`src/rtl/memory_arbiter_if.sv`:
```
`default_nettype none
//------------------------------------------------------------------------------
// Module  : memory_arbiter_if
// Brief   : Fetch, data and memory buses of memory_arbiter (err only with
//           ARB_TIMEOUT_EN). master = arbiter, slave = core + memory around it.
// Revision: 1.0 - initial release
//------------------------------------------------------------------------------
interface memory_arbiter_if #(
    parameter int ADDR_WIDTH = 32,
    parameter int DATA_WIDTH = 32
);
    logic                  if_req;
    logic [ADDR_WIDTH-1:0] if_addr;
    logic [DATA_WIDTH-1:0] if_rdata;
    logic                  if_valid;

    logic                  dm_req;
    logic                  dm_we;
    logic [ADDR_WIDTH-1:0] dm_addr;
    logic [DATA_WIDTH-1:0] dm_wdata;
    logic [DATA_WIDTH-1:0] dm_rdata;
    logic                  dm_valid;

    logic                  mem_req;
    logic                  mem_we;
    logic [ADDR_WIDTH-1:0] mem_addr;
    logic [DATA_WIDTH-1:0] mem_wdata;
    logic [DATA_WIDTH-1:0] mem_rdata;
    logic                  mem_ready;

    logic                  busy;
    logic                  owner;

`ifdef ARB_TIMEOUT_EN
    logic                  err;

    modport master (
        input  if_req, if_addr,
        input  dm_req, dm_we, dm_addr, dm_wdata,
        input  mem_rdata, mem_ready,
        output if_rdata, if_valid, dm_rdata, dm_valid,
        output mem_req, mem_we, mem_addr, mem_wdata,
        output busy, owner, err
    );

    modport slave (
        output if_req, if_addr,
        output dm_req, dm_we, dm_addr, dm_wdata,
        output mem_rdata, mem_ready,
        input  if_rdata, if_valid, dm_rdata, dm_valid,
        input  mem_req, mem_we, mem_addr, mem_wdata,
        input  busy, owner, err
    );
`else
    modport master (
        input  if_req, if_addr,
        input  dm_req, dm_we, dm_addr, dm_wdata,
        input  mem_rdata, mem_ready,
        output if_rdata, if_valid, dm_rdata, dm_valid,
        output mem_req, mem_we, mem_addr, mem_wdata,
        output busy, owner
    );

    modport slave (
        output if_req, if_addr,
        output dm_req, dm_we, dm_addr, dm_wdata,
        output mem_rdata, mem_ready,
        input  if_rdata, if_valid, dm_rdata, dm_valid,
        input  mem_req, mem_we, mem_addr, mem_wdata,
        input  busy, owner
    );
`endif
endinterface
`default_nettype wire

```
`src/rtl/memory_arbiter.sv`:
```
`default_nettype none
//------------------------------------------------------------------------------
// Module  : memory_arbiter
// Brief   : Shares one single-port memory between fetch and data requesters;
//           data has priority, fetch has a starvation guard.
//           Define ARB_TIMEOUT_EN to add a BUSY watchdog and the err output.
// Revision: 1.0 - initial release
//------------------------------------------------------------------------------
module memory_arbiter #(
    parameter int ADDR_WIDTH     = 32,
    parameter int DATA_WIDTH     = 32,
    parameter int STARVE_LIMIT   = 4,
    parameter int TIMEOUT_CYCLES = 16
) (
    input  wire              clock,
    input  wire              reset,
    memory_arbiter_if.master bus
);

    localparam int                    c_STARVE_W   = $clog2(STARVE_LIMIT + 1);
    localparam logic [c_STARVE_W-1:0] c_STARVE_MAX = c_STARVE_W'(STARVE_LIMIT);
    localparam logic [c_STARVE_W-1:0] c_STARVE_ONE = c_STARVE_W'(1);

    localparam logic [1:0] c_ST_IDLE = 2'd0;
    localparam logic [1:0] c_ST_BUSY = 2'd1;
    localparam logic [1:0] c_ST_DONE = 2'd2;

    if (STARVE_LIMIT < 1 || TIMEOUT_CYCLES < 1) begin : g_param_check
        $error("memory_arbiter: STARVE_LIMIT and TIMEOUT_CYCLES must be >= 1");
    end

    logic [1:0]            r_state;
    logic [1:0]            w_state_next;
    logic [c_STARVE_W-1:0] r_starve;
    logic                  r_owner;
    logic                  r_mem_we;
    logic [ADDR_WIDTH-1:0] r_mem_addr;
    logic [DATA_WIDTH-1:0] r_mem_wdata;
    logic [DATA_WIDTH-1:0] r_if_rdata;
    logic [DATA_WIDTH-1:0] r_dm_rdata;

    logic                  w_grant;
    logic                  w_grant_fetch;
    logic                  w_complete;
    logic                  w_timeout;
    logic                  w_mem_req;
    logic                  w_if_valid;
    logic                  w_dm_valid;
    logic                  w_busy;
    logic [DATA_WIDTH-1:0] w_read_data;

    // Fetch wins when alone, or once data has been favoured STARVE_LIMIT times in a row.
    assign w_grant_fetch = bus.if_req && (!bus.dm_req || (r_starve == c_STARVE_MAX));

    always_ff @(posedge clock) begin
        if (!reset) begin
            r_state <= c_ST_IDLE;
        end else begin
            r_state <= w_state_next;
        end
    end

    always_comb begin
        w_state_next = r_state;
        w_grant      = 1'b0;
        w_complete   = 1'b0;
        w_mem_req    = 1'b0;
        w_if_valid   = 1'b0;
        w_dm_valid   = 1'b0;
        w_busy       = 1'b1;
        case (r_state)
            c_ST_IDLE: begin
                w_busy = 1'b0;
                if (bus.if_req || bus.dm_req) begin
                    w_grant      = 1'b1;
                    w_state_next = c_ST_BUSY;
                end
            end
            c_ST_BUSY: begin
                w_mem_req = 1'b1;
                if (bus.mem_ready || w_timeout) begin
                    w_complete   = 1'b1;
                    w_state_next = c_ST_DONE;
                end
            end
            c_ST_DONE: begin
                w_if_valid   = ~r_owner;
                w_dm_valid   = r_owner;
                w_state_next = c_ST_IDLE;
            end
            default: begin
                w_state_next = c_ST_IDLE;
            end
        endcase
    end

    always_ff @(posedge clock) begin
        if (!reset) begin
            r_starve    <= '0;
            r_owner     <= 1'b0;
            r_mem_we    <= 1'b0;
            r_mem_addr  <= '0;
            r_mem_wdata <= '0;
            r_if_rdata  <= '0;
            r_dm_rdata  <= '0;
        end else begin
            if (w_grant) begin
                r_owner <= ~w_grant_fetch;
                if (w_grant_fetch) begin
                    r_mem_addr <= bus.if_addr;
                    r_mem_we   <= 1'b0;
                end else begin
                    r_mem_addr  <= bus.dm_addr;
                    r_mem_we    <= bus.dm_we;
                    r_mem_wdata <= bus.dm_wdata;
                end
                // Only a data grant that made a waiting fetch wait again counts.
                if (w_grant_fetch || !bus.if_req) begin
                    r_starve <= '0;
                end else if (r_starve != c_STARVE_MAX) begin
                    r_starve <= r_starve + c_STARVE_ONE;
                end
            end
            if (w_complete && !r_mem_we) begin
                if (r_owner) begin
                    r_dm_rdata <= w_read_data;
                end else begin
                    r_if_rdata <= w_read_data;
                end
            end
        end
    end

`ifdef ARB_TIMEOUT_EN
    localparam int                  c_WDOG_W    = $clog2(TIMEOUT_CYCLES + 1);
    localparam logic [c_WDOG_W-1:0] c_WDOG_LAST = c_WDOG_W'(TIMEOUT_CYCLES - 1);
    localparam logic [c_WDOG_W-1:0] c_WDOG_ONE  = c_WDOG_W'(1);

    logic [c_WDOG_W-1:0] r_wdog;
    logic                r_err;

    // r_wdog holds the number of BUSY cycles already completed for this access.
    assign w_timeout   = !bus.mem_ready && (r_wdog == c_WDOG_LAST);
    assign w_read_data = w_timeout ? DATA_WIDTH'(32'hDEADBEEF) : bus.mem_rdata;

    always_ff @(posedge clock) begin
        if (!reset) begin
            r_wdog <= '0;
            r_err  <= 1'b0;
        end else begin
            if (w_grant) begin
                r_wdog <= '0;
            end else if (r_state == c_ST_BUSY && r_wdog != c_WDOG_LAST) begin
                r_wdog <= r_wdog + c_WDOG_ONE;
            end
            if (w_complete) begin
                r_err <= w_timeout;
            end else if (r_state == c_ST_DONE) begin
                r_err <= 1'b0;
            end
        end
    end

    assign bus.err = r_err;
`else
    assign w_timeout   = 1'b0;
    assign w_read_data = bus.mem_rdata;
`endif

    assign bus.mem_req   = w_mem_req;
    assign bus.mem_we    = r_mem_we;
    assign bus.mem_addr  = r_mem_addr;
    assign bus.mem_wdata = r_mem_wdata;
    assign bus.if_valid  = w_if_valid;
    assign bus.if_rdata  = r_if_rdata;
    assign bus.dm_valid  = w_dm_valid;
    assign bus.dm_rdata  = r_dm_rdata;
    assign bus.busy      = w_busy;
    assign bus.owner     = r_owner;

endmodule
`default_nettype wire

```
`src/flat_wrapper.sv`:
```
// flat-port wrapper written by rule: the top's interface ports become plain ports
module memory_arbiter_flat 
#(
    parameter int ADDR_WIDTH     = 32,
    parameter int DATA_WIDTH     = 32,
    parameter int STARVE_LIMIT   = 4,
    parameter int TIMEOUT_CYCLES = 16
)
  (clock, reset, bus_if_req, bus_if_addr, bus_dm_req, bus_dm_we, bus_dm_addr, bus_dm_wdata, bus_mem_rdata, bus_mem_ready, bus_if_rdata, bus_if_valid, bus_dm_rdata, bus_dm_valid, bus_mem_req, bus_mem_we, bus_mem_addr, bus_mem_wdata, bus_busy, bus_owner);
  memory_arbiter_if #(.ADDR_WIDTH(ADDR_WIDTH), .DATA_WIDTH(DATA_WIDTH)) bus_i ();
  input  wire clock;
  input  wire reset;
  input wire logic [$bits(bus_i.if_req)-1:0] bus_if_req;
  input wire logic [$bits(bus_i.if_addr)-1:0] bus_if_addr;
  input wire logic [$bits(bus_i.dm_req)-1:0] bus_dm_req;
  input wire logic [$bits(bus_i.dm_we)-1:0] bus_dm_we;
  input wire logic [$bits(bus_i.dm_addr)-1:0] bus_dm_addr;
  input wire logic [$bits(bus_i.dm_wdata)-1:0] bus_dm_wdata;
  input wire logic [$bits(bus_i.mem_rdata)-1:0] bus_mem_rdata;
  input wire logic [$bits(bus_i.mem_ready)-1:0] bus_mem_ready;
  output wire logic [$bits(bus_i.if_rdata)-1:0] bus_if_rdata;
  output wire logic [$bits(bus_i.if_valid)-1:0] bus_if_valid;
  output wire logic [$bits(bus_i.dm_rdata)-1:0] bus_dm_rdata;
  output wire logic [$bits(bus_i.dm_valid)-1:0] bus_dm_valid;
  output wire logic [$bits(bus_i.mem_req)-1:0] bus_mem_req;
  output wire logic [$bits(bus_i.mem_we)-1:0] bus_mem_we;
  output wire logic [$bits(bus_i.mem_addr)-1:0] bus_mem_addr;
  output wire logic [$bits(bus_i.mem_wdata)-1:0] bus_mem_wdata;
  output wire logic [$bits(bus_i.busy)-1:0] bus_busy;
  output wire logic [$bits(bus_i.owner)-1:0] bus_owner;
  assign bus_i.if_req = bus_if_req;
  assign bus_i.if_addr = bus_if_addr;
  assign bus_i.dm_req = bus_dm_req;
  assign bus_i.dm_we = bus_dm_we;
  assign bus_i.dm_addr = bus_dm_addr;
  assign bus_i.dm_wdata = bus_dm_wdata;
  assign bus_i.mem_rdata = bus_mem_rdata;
  assign bus_i.mem_ready = bus_mem_ready;
  assign bus_if_rdata = bus_i.if_rdata;
  assign bus_if_valid = bus_i.if_valid;
  assign bus_dm_rdata = bus_i.dm_rdata;
  assign bus_dm_valid = bus_i.dm_valid;
  assign bus_mem_req = bus_i.mem_req;
  assign bus_mem_we = bus_i.mem_we;
  assign bus_mem_addr = bus_i.mem_addr;
  assign bus_mem_wdata = bus_i.mem_wdata;
  assign bus_busy = bus_i.busy;
  assign bus_owner = bus_i.owner;
  memory_arbiter #(.ADDR_WIDTH(ADDR_WIDTH), .DATA_WIDTH(DATA_WIDTH), .STARVE_LIMIT(STARVE_LIMIT), .TIMEOUT_CYCLES(TIMEOUT_CYCLES)) u_core (.clock(clock), .reset(reset), .bus(bus_i));
endmodule
```
`config.mk`:
```
export PLATFORM = asap7
export DESIGN_NAME = memory_arbiter_flat
export DESIGN_NICKNAME = d
export VERILOG_FILES = /design/src/rtl/memory_arbiter_if.sv /design/src/rtl/memory_arbiter.sv /design/src/flat_wrapper.sv
export SDC_FILE = /design/constraint.sdc
export NUM_CORES = 1
export LEC_CHECK = 0
export BUFFER_PORTS_ARGS = -buffer_cell BUFx2_ASAP7_75t_R
export CAP_MARGIN = 10
export CELL_PAD_IN_SITES_DETAIL_PLACEMENT = 1
export CELL_PAD_IN_SITES_GLOBAL_PLACEMENT = 1
export CORE_MARGIN = 2
export CORE_UTILIZATION = 34
export CORNER = WC
export CTS_CLUSTER_DIAMETER = 8
export DETAILED_ROUTE_END_ITERATION = 12
export GPL_ROUTABILITY_DRIVEN = 0
export PLACE_DENSITY = 0.82
export SLEW_MARGIN = 20
export SYNTH_ARGS = -nofsm -noshare
export SYNTH_HDL_FRONTEND = slang
export SYNTH_SLANG_ARGS = --single-unit
```
`constraint.sdc`:
```
# times in ps, capacitances in fF
create_clock -name clock -period 390 [get_ports clock]
set_input_delay 58.5 -clock clock [delete_from_list [all_inputs] [get_ports clock]]
set_output_delay 58.5 -clock clock [all_outputs]
set_load 10 [all_outputs]
```
`asap7_excerpts/config.mk`:
```
# Some lines of asap7/config.mk
# A value set with ?= is a default, which the design's own settings replace.
export DONT_USE_CELLS          = *x1p*_ASAP7* *xp*_ASAP7*
export DONT_USE_CELLS          += SDF* ICG*
export PLACE_DENSITY ?= 0.60
export MIN_ROUTING_LAYER       ?= M2
export MIN_CLK_ROUTING_LAYER   ?= M4
export MAX_ROUTING_LAYER       ?= M7
```
`asap7_excerpts/tech.lef`:
```
# Some lines of asap7/lef/asap7_tech_1x_201209.lef
LAYER M2
  TYPE ROUTING ;
  DIRECTION HORIZONTAL ;
  WIDTH 0.018 ;
  PITCH 0.045 0.036 ;
END M2
LAYER M3
  TYPE ROUTING ;
  DIRECTION VERTICAL ;
  PITCH 0.036 ;
  WIDTH 0.018 ;
END M3
LAYER M4
  TYPE ROUTING ;
  DIRECTION HORIZONTAL ;
  PITCH 0.048 ;
  WIDTH 0.024 ;
END M4
LAYER M5
  TYPE ROUTING ;
  DIRECTION VERTICAL ;
  PITCH 0.048 ;
  WIDTH 0.024 ;
END M5
LAYER M6
  TYPE ROUTING ;
  DIRECTION HORIZONTAL ;
  PITCH 0.064 ;
  WIDTH 0.032 ;
END M6
LAYER M7
  TYPE ROUTING ;
  DIRECTION VERTICAL ;
  PITCH 0.064 ;
  WIDTH 0.032 ;
  TYPE ROUTING ;
  DIRECTION VERTICAL ;
END M7
# Some lines of asap7/lef/asap7sc7p5t_28_R_1x_220121a.lef
SITE asap7sc7p5t
  CLASS CORE ;
  SIZE 0.054 BY 0.270 ;
END asap7sc7p5t
```
`asap7_excerpts/setRC.tcl`:
```
# Some lines of asap7/setRC.tcl
# kohm/um and fF/um, for estimates until the routed wires are extracted.
set_layer_rc -layer M2 -resistance 4.62311E-02 -capacitance 1.84542E-01
set_layer_rc -layer M3 -resistance 3.63251E-02 -capacitance 1.53955E-01
set_layer_rc -layer M4 -resistance 2.03083E-02 -capacitance 1.89434E-01
set_layer_rc -layer M5 -resistance 1.93005E-02 -capacitance 1.71593E-01
set_layer_rc -layer M6 -resistance 1.18619E-02 -capacitance 1.76146E-01
set_layer_rc -layer M7 -resistance 1.25311E-02 -capacitance 1.47030E-01
set_wire_rc -signal -resistance 3.23151E-02 -capacitance 1.73323E-01
set_wire_rc -clock -resistance 5.13971E-02 -capacitance 1.44549E-01
```
`asap7_excerpts/cells.lib`:
```
/* An excerpt, not the whole library; the values are those that the flow read. It holds, for a
   selection of cell families, the type with the most instances after synthesis. It also covers part
   of the worst setup path after synthesis. Delay tables are given for some arcs of that path, cut
   to the rows and columns near its slews and loads. Of an arc's conditions, only those that set its
   delay on the path are kept. The other tables are samples, cut to their first index points. Units
   and nominal conditions, the same in each file, are given once. Other cells, attributes and tables
   are omitted. */
/* asap7/lib/NLDM/asap7sc7p5t_INVBUF_RVT_SS_nldm_220122.lib.gz */
library (asap7sc7p5t_INVBUF_RVT_SS_nldm_211120) {
  delay_model : table_lookup;
  capacitive_load_unit (1,ff);
  leakage_power_unit : "1pW";
  time_unit : "1ps";
  voltage_unit : "1V";
  nom_temperature : 100;
  nom_voltage : 0.63;
  operating_conditions (PVT_0P63V_100C) {
    process : 1;
    temperature : 100;
    voltage : 0.63;
  }
  lu_table_template (delay_template_7x7_x1) {
    variable_1 : input_net_transition;
    variable_2 : total_output_net_capacitance;
  }
  cell (BUFx2_ASAP7_75t_R) {
    area : 0.0729;
    leakage_power () {
      value : 1885.9;
    }
    pin (Y) {
      direction : output;
      function : "A";
    }
    pin (A) {
      direction : input;
      capacitance : 0.5065;
    }
  }
  cell (BUFx3_ASAP7_75t_R) {
    area : 0.08748;
    pin (Y) {
      direction : output;
      function : "A";
      timing () {
        related_pin : "A";
        timing_sense : positive_unate;
        timing_type : combinational;
        cell_fall (delay_template_7x7_x1) {
          index_1 ("20, 40");
          index_2 ("2.88, 5.76, 11.52");
          values ( \
            "33.4763, 39.1304, 49.1311", \
            "40.4033, 46.0787, 56.0753" \
          );
        }
      }
    }
    pin (A) {
      direction : input;
      capacitance : 0.587707;
    }
  }
  cell (INVx1_ASAP7_75t_R) {
    area : 0.04374;
    leakage_power () {
      value : 707.158;
    }
    pin (Y) {
      direction : output;
      function : "!A";
    }
    pin (A) {
      direction : input;
      capacitance : 0.578766;
    }
  }
  cell (INVx2_ASAP7_75t_R) {
    area : 0.05832;
    pin (Y) {
      direction : output;
      function : "!A";
      timing () {
        related_pin : "A";
        timing_sense : negative_unate;
        timing_type : combinational;
        cell_fall (delay_template_7x7_x1) {
          index_1 ("20, 40, 80, 160");
          index_2 ("11.52, 23.04");
          values ( \
            "37.7325, 65.6073", \
            "45.5291, 73.4547", \
            "60.842, 88.9141", \
            "84.1483, 119.386" \
          );
        }
      }
    }
    pin (A) {
      direction : input;
      capacitance : 1.10936;
    }
  }
}
/* asap7/lib/NLDM/asap7sc7p5t_OA_RVT_SS_nldm_211120.lib.gz */
library (asap7sc7p5t_OA_RVT_SS_nldm_211120) {
  lu_table_template (delay_template_7x7_x1) {
    variable_1 : input_net_transition;
    variable_2 : total_output_net_capacitance;
  }
  cell (OA211x2_ASAP7_75t_R) {
    area : 0.11664;
    leakage_power () {
      value : 2244.72;
    }
    pin (Y) {
      direction : output;
      function : "(A1 * B * C) + (A2 * B * C)";
      timing () {
        related_pin : "B";
        timing_sense : positive_unate;
        timing_type : combinational;
        when : "(A1 * !A2 * C)";
        cell_rise (delay_template_7x7_x1) {
          index_1 ("20, 40");
          index_2 ("1.44, 2.88, 5.76");
          values ( \
            "42.9015, 49.4173, 60.3467", \
            "48.0849, 54.5806, 65.5004" \
          );
        }
      }
    }
    pin (A1) {
      direction : input;
      capacitance : 0.452518;
    }
    pin (A2) {
      direction : input;
      capacitance : 0.481403;
    }
    pin (B) {
      direction : input;
      capacitance : 0.364942;
    }
    pin (C) {
      direction : input;
      capacitance : 0.375156;
    }
  }
}
/* asap7/lib/NLDM/asap7sc7p5t_SEQ_RVT_SS_nldm_220123.lib */
library (asap7sc7p5t_SEQ_RVT_SS_nldm_220123) {
  lu_table_template (delay_template_7x7) {
    variable_1 : input_net_transition;
    variable_2 : total_output_net_capacitance;
  }
  power_lut_template (passive_power_template_7x1) {
    variable_1 : input_transition_time;
  }
  cell (DFFHQNx1_ASAP7_75t_R) {
    area : 0.2916;
    leakage_power () {
      value : 3148.24;
    }
    pin (QN) {
      direction : output;
      function : "IQN";
      timing () {
        related_pin : "CLK";
        timing_sense : non_unate;
        timing_type : rising_edge;
        cell_rise (delay_template_7x7) {
          index_1 ("5, 10");
          index_2 ("0.72, 1.44, 2.88");
          values ( \
            "68.8935, 76.5347, 89.0468", \
            "70.7005, 78.3365, 90.8545" \
          );
        }
      }
    }
    pin (CLK) {
      direction : input;
      capacitance : 0.446638;
      internal_power () {
        when : "(!D * !QN)";
        fall_power (passive_power_template_7x1) {
          index_1 ("5, 10, 20");
          values ( \
            "0.451302, 0.449199, 0.445102" \
          );
        }
      }
    }
    pin (D) {
      direction : input;
      capacitance : 0.524726;
    }
    ff (IQN,IQNN) {
      clocked_on : "CLK";
      next_state : "!D";
    }
  }
}
/* asap7/lib/NLDM/asap7sc7p5t_SIMPLE_RVT_SS_nldm_211120.lib.gz */
library (asap7sc7p5t_SIMPLE_RVT_SS_nldm_211120) {
  lu_table_template (delay_template_7x7_x1) {
    variable_1 : input_net_transition;
    variable_2 : total_output_net_capacitance;
  }
  cell (NAND2x1_ASAP7_75t_R) {
    area : 0.08748;
    leakage_power () {
      value : 1019.9;
    }
    pin (Y) {
      direction : output;
      function : "(!A) + (!B)";
    }
    pin (A) {
      direction : input;
      capacitance : 0.924899;
    }
    pin (B) {
      direction : input;
      capacitance : 0.924444;
    }
  }
  cell (OR5x1_ASAP7_75t_R) {
    area : 0.11664;
    pin (Y) {
      direction : output;
      function : "(A) + (B) + (C) + (D) + (E)";
      timing () {
        related_pin : "B";
        timing_sense : positive_unate;
        timing_type : combinational;
        cell_fall (delay_template_7x7_x1) {
          index_1 ("40, 80");
          index_2 ("0.72, 1.44");
          values ( \
            "69.7528, 76.8357", \
            "77.7018, 84.7961" \
          );
        }
      }
    }
    pin (A) {
      direction : input;
      capacitance : 0.483058;
    }
    pin (B) {
      direction : input;
      capacitance : 0.434739;
    }
    pin (C) {
      direction : input;
      capacitance : 0.433194;
    }
    pin (D) {
      direction : input;
      capacitance : 0.434474;
    }
    pin (E) {
      direction : input;
      capacitance : 0.47167;
    }
  }
}
```
=== Word level (Yosys, flattened, before mapping) ===
Cells that the tools add are included.

* Equal/unequal tests: 6
* Bitwise operators: 2
* $add $sub $neg: 1
* Mux-type cells: 15
* Reductions and logical operators: 15

{| class="wikitable"
|+ Operators by type and width
! operator !! number
|-
| 32-bit 2-to-1 mux || 1
|-
| 2-bit AND reduction || 5
|-
| 1-bit 2-to-1 mux || 9
|-
| 3-bit 2-to-1 mux || 2
|-
| 2-bit 2-to-1 mux || 2
|-
| 2-bit one-hot mux with 2 select lines || 1
|-
| 3-bit by 1-bit adder with 3-bit output (second input constant) || 1
|-
| 3-bit == test (second input constant) || 1
|-
| 1-bit zero test || 3
|-
| 1-bit logical OR || 3
|-
| 3-bit != test (second input constant) || 1
|-
| 2-bit by 1-bit == test with 1-bit output (second input constant) || 1
|-
| 2-bit == test (second input constant) || 1
|-
| 1-bit logical AND || 2
|-
| 2-bit zero test || 1
|-
| 2-bit by 1-bit != test with 1-bit output (second input constant) || 1
|-
| 2-bit != test (second input constant) || 1
|-
| 1-bit NOT || 2
|-
| 2-bit nonzero test || 1
|}

* Input port bits: 134
* Word-level logic and storage cells: 47
* Register bits: 135

=== Depth between registers and ports, before layout ===
* Word-level depth: 6
* Gate-level depth with buffers: 7

=== Worst setup path after synthesis ===
OpenSTA, ideal clock, no wires.

* Kind: register -> register
* Start: reg u_core.r_owner, in the netlist u_core.bus.owner
* End: reg u_core.r_if_rdata[21], in the netlist u_core.bus.if_rdata[21]
* Data required time: 362.4 ps
* Arrival: 378.2 ps
* Buffers on the path: 3
* Library setup time: 27.6 ps
* Cell stages (with the launch flop): 8
* Setup slack: -15.8 ps
* Path through: DFFHQNx1 -> INVx2 -> OR5x1 -> BUFx3 -> BUFx3 -> NAND2x1 -> OA211x2 -> BUFx2

* Word-level cells in the longest chain between the ends: 2

{| class="wikitable"
|+ RTL lines
! item !! line !! RTL
|-
| start: declaration || memory_arbiter.sv:35 || <nowiki>logic r_owner;</nowiki>
|-
| start signal: assignment || memory_arbiter.sv:108 || <nowiki>r_owner <= ~w_grant_fetch;</nowiki>
|-
| 1-bit NOT || n/a ||
|-
| 2-bit AND reduction (no source line) || n/a ||
|-
| end signal: assignment || memory_arbiter.sv:128 || <nowiki>r_if_rdata <= w_read_data;</nowiki>
|-
| end: declaration || memory_arbiter.sv:39 || <nowiki>logic [DATA_WIDTH-1:0] r_if_rdata;</nowiki>
|}

No other way between the ends.
A chain may end at the register's enable or synchronous reset.

=== Worst setup path in the final report ===
* Start: reg u_core.r_state[1]
* End: out bus_if_valid

* Word-level cells in the longest chain between the ends: 2

{| class="wikitable"
|+ RTL lines
! item !! line !! RTL
|-
| start: declaration || memory_arbiter.sv:32 || <nowiki>logic [1:0] r_state;</nowiki>
|-
| start signal: assignment || memory_arbiter.sv:57 || <nowiki>r_state <= c_ST_IDLE;</nowiki>
|-
| start signal: assignment || memory_arbiter.sv:59 || <nowiki>r_state <= w_state_next;</nowiki>
|-
| 2-bit == test || memory_arbiter.sv:71 || <nowiki>case (r_state)</nowiki>
|-
| 1-bit 2-to-1 mux || memory_arbiter.sv:71 ||
|-
| end: declaration || flat_wrapper.sv:22 || <nowiki>output wire logic [$bits(bus_i.if_valid)-1:0] bus_if_valid;</nowiki>
|}

No other way between the ends.

=== Cells and area after synthesis, for the excerpt's cell types ===
{| class="wikitable"
|+ Instances and area
! library cell !! number !! area (sq um)
|-
| INVx1 || 170 || 7.436
|-
| DFFHQNx1 || 135 || 39.366
|-
| BUFx2 || 101 || 7.363
|-
| OA211x2 || 98 || 11.431
|-
| NAND2x1 || 67 || 5.861
|-
| BUFx3 || 42 || 3.674
|-
| OR5x1 || 2 || 0.233
|-
| INVx2 || 2 || 0.117
|-
| other types (16) || 189 || 19.100
|-
| total || 806 || 94.580
|}

=== Cell delays on the worst setup path before layout ===
OpenSTA, ideal clock, no wires.

* Kind: register -> register
* Launch clock arrival: 0.0 ps

{| class="wikitable"
|+ Arcs
! library cell !! timing arc !! edge in and out !! input transition (ps) !! fanout !! output load (fF) !! cell delay (ps) !! output arrival (ps)
|-
| DFFHQNx1 || CLK to QN || rise to rise || 0.0 || 3 || 2.05 || 80.0 || 80.0
|-
| INVx2 || A to Y || rise to fall || 47.4 || 4 || 11.83 || 49.1 || 129.1
|-
| OR5x1 || B to Y || fall to fall || 64.5 || 1 || 0.59 || 73.3 || 202.5
|-
| BUFx3 || A to Y || fall to fall || 25.1 || 10 || 7.70 || 44.3 || 246.7
|-
| BUFx3 || A to Y || fall to fall || 32.7 || 10 || 8.36 || 48.0 || 294.8
|-
| NAND2x1 || B to Y || fall to rise || 34.9 || 1 || 0.36 || 18.8 || 313.5
|-
| OA211x2 || B to Y || rise to rise || 23.3 || 1 || 0.51 || 39.5 || 353.1
|-
| BUFx2 || A to Y || rise to rise || 16.2 || 1 || 0.52 || 25.2 || 378.2
|}

* Arrival: 378.2 ps
* Data required time: 362.4 ps
* Setup slack: -15.8 ps

==> metrics.txt <==
Mean Syn Cell Area=0.1173 um2; Max VDD drop=3.908 mV; P&R area growth vs syn=35.39%; Detail Route Antenna Nets=0; cells after synthesis=806; WP buf/inv=2; footprint of the multi-input gates=36.51 um2; PwrDens=7906 nW/um2; Avg WL per Cell=2.428 um; fraction of layout instances using a drive strength above 1=0.5773; fin util=0.4690; Root Buffer=BUFx4; RSZ-0062 raised after global routing=true; die area=427.6 um2; Pins Over Slew Limit=0; Final Skew=7.261 ps; Fin Hold WS=9.442 ps; vias in the first global route=7765; Net count, final=1259; cts bufs inserted=17; M3 Wirelength=1453 um; Clock Path Buffers=2; I/O Pins=268; via density per instance=6.290; crit path max-delay cell type=DFFHQNx1; WL M2=1029 um; Main synth FF type=DFFHQNx1; Hold Vio Cnt, Final=0; leakage power total=1712 nW; global-route wire length before repair=4312 um; Synth cell types=24; synth warn=1; CP arrival=339 ps; sequential cell area=39.37 um2; Pre-Repair DR Iteration Count=4; M4 Wirelength=383 um; fmax=2.518 GHz; Largest stage delay, worst path=101 ps; H-tree levels=4; fraction of registers with async set/reset=0; area leader, netlist=DFFHQNx1; initial core utilization=0.3464; CTS tree=built; via count=7925; failing checks=negative setup slack; worst-margin pin slew=118.8 ps; global route overflow=0; CTS sink cnt=135; drt drc=0; largest net degree at the start of global routing=55; Clock transition at path regs=25 ps; maxcap violations=0; outcome=finished, violations left; final setup margin=-7.071 ps; Worst Path Max Fanout=4; min-delay worst type=input port to flip-flop; Post-DP HPWL=1957 um; Die Y=20.68 um; period utilization=1.018; Mapped Nets=940; largest cells by area after synthesis=DFFHQNx1 42%, OA211x2 12%, INVx1 7.9%; Syn Std Cell Area=94.58 um2; slew margin rel.=0.6289; global router's overall resource usage=0.07966; Ant. Diodes=0; Post-synth top cells=170 x INVx1, 135 x DFFHQNx1, 101 x BUFx2; top layer in use=M7; Worst Setup End Kind=output port; Cell Chain, Critical Path=INVx2, AND3x1, BUFx6f; Routed WL=3059 um; # fillers=1879; Synth top area share=0.4162; core area=273.0 um2; CP Launch Type=flip-flop; sequential area share after synthesis=0.4162; CP Class=flip-flop to output port; synthesized flop and latch total=135; Site Rows=61; CP delay by family, top=flip-flops; top-count cell post-synth=INVx1; Data required, critical path=332 ps; Buffers on Ports=267; worst skew pair latency=124 ps; chip width=20.68 um; final setup fails=3; drt initial violations=91; crit path time final=397.1 ps
tightest hold or removal path, cell delays in order:
cell     delay [ps]
BUFx2            24
BUFx2            27
OA211x2          46
layout make-up:
class                           instances  share of cell area
Sequential cell                       135              0.3074
Multi-Input combinational cell        354              0.2851
Timing Repair Buffer                  445              0.2719
Inverter                              172             0.05977
Clock buffer                           19             0.02949
Tap cell                              122             0.02778
Clock inverter                         13             0.01856
cell usage in the layout (no fill, tap or decap):
cell            n
AND2x2          2
AND2x4          2
AND3x1          5
AND5x1          1
AO21x1         33
AO32x2          1
AOI211x1        1
AOI21x1         2
BUFx10         20
BUFx12          1
BUFx12f         3
BUFx2         411
BUFx3           8
BUFx4           2
BUFx4f          4
BUFx5           1
BUFx6f         14
CKINVDCx5p33    3
CKINVDCx6p67    2
DFFHQNx1      135
INVx1         167
INVx2           2
INVx3           6
INVx4           1
INVx5           3
INVx6           1
NAND2x1        67
NOR2x1         32
OA211x2        98
OA21x2         68
OAI21x1        35
OR2x6           2
OR3x1           1
OR4x1           1
OR5x1           1
OR5x2           1
XNOR2x2         1
path summary, 6_finish.rpt:
check	from	endpoint	slack (ps)	cells after the start
max	u_core.r_state[1]$_SDFFE_PN0P_	bus_if_valid	-7	3
min	bus_dm_wdata[12]	u_core.bus.mem_wdata[12]$_SDFFE_PN0P_	9	3
max reg2reg	u_core.r_state[0]$_SDFFE_PN0P_	u_core.bus.if_rdata[18]$_SDFFE_PN0P_	0.08	5
min reg2reg	u_core.r_starve[2]$_SDFFE_PN0P_	u_core.r_starve[2]$_SDFFE_PN0P_	92	1
metrics by stage:
step                instance area (um2)  power, mW  cells  worst slack, ps  TNS [ps]
floorplan                         94.76     0.6190    806          -0.3718    -7.436
global placement                  108.8     0.6620   1074            24.77         0
detailed placement                108.8     0.6643   1074            21.19         0
CTS                               125.1      1.005   1239           -11.45    -31.68
global route                      128.1      1.040   1260           -24.01    -273.0
finish                            128.1      1.012   1260           -7.071    -15.00
layer usage:
metal,GRT usage,vias up
M6,0.0005612,2
M5,0.03335,2
M2,0.1467,4125
M3,0.1581,514
M4,0.05275,176
M1,-,3106
M7,0.0006553,-
registers in the layout (all words and copies together), names as in the netlist:
name	count
u_core.bus.owner	1
u_core.bus.mem_we	1
u_core.r_state	2
u_core.bus.dm_rdata	32
u_core.bus.mem_wdata	32
u_core.r_starve	3
u_core.bus.if_rdata	32
u_core.bus.mem_addr	32
cells by family after synthesis:
kind of cell / synth area share
AOI/OAI and AO/OA: 0.2710
xor gates and xnor gates: 0.001696
DFF: 0.4162
buffers and inverters: 0.2036
and+or+nand+nor: 0.1074
repair_timing:
item / in CTS / in global routing
endpoints found under the hold margin: 130 / 7
pin swaps: 1 / 4
endpoints found under the setup margin: 4 / 78
setup buffers: 2 / 2
hold buffers: 131 / 7
resized for setup: 17 / 36
gates cloned: 0 / 12
where the power goes:
part | internal (mW) | total [mW] | switching [mW]
registers | 0.362 | 0.378 | 0.0157
clock network | 0.175 | 0.325 | 0.150
logic | 0.121 | 0.310 | 0.188
(Power assumes the default switching activity.)
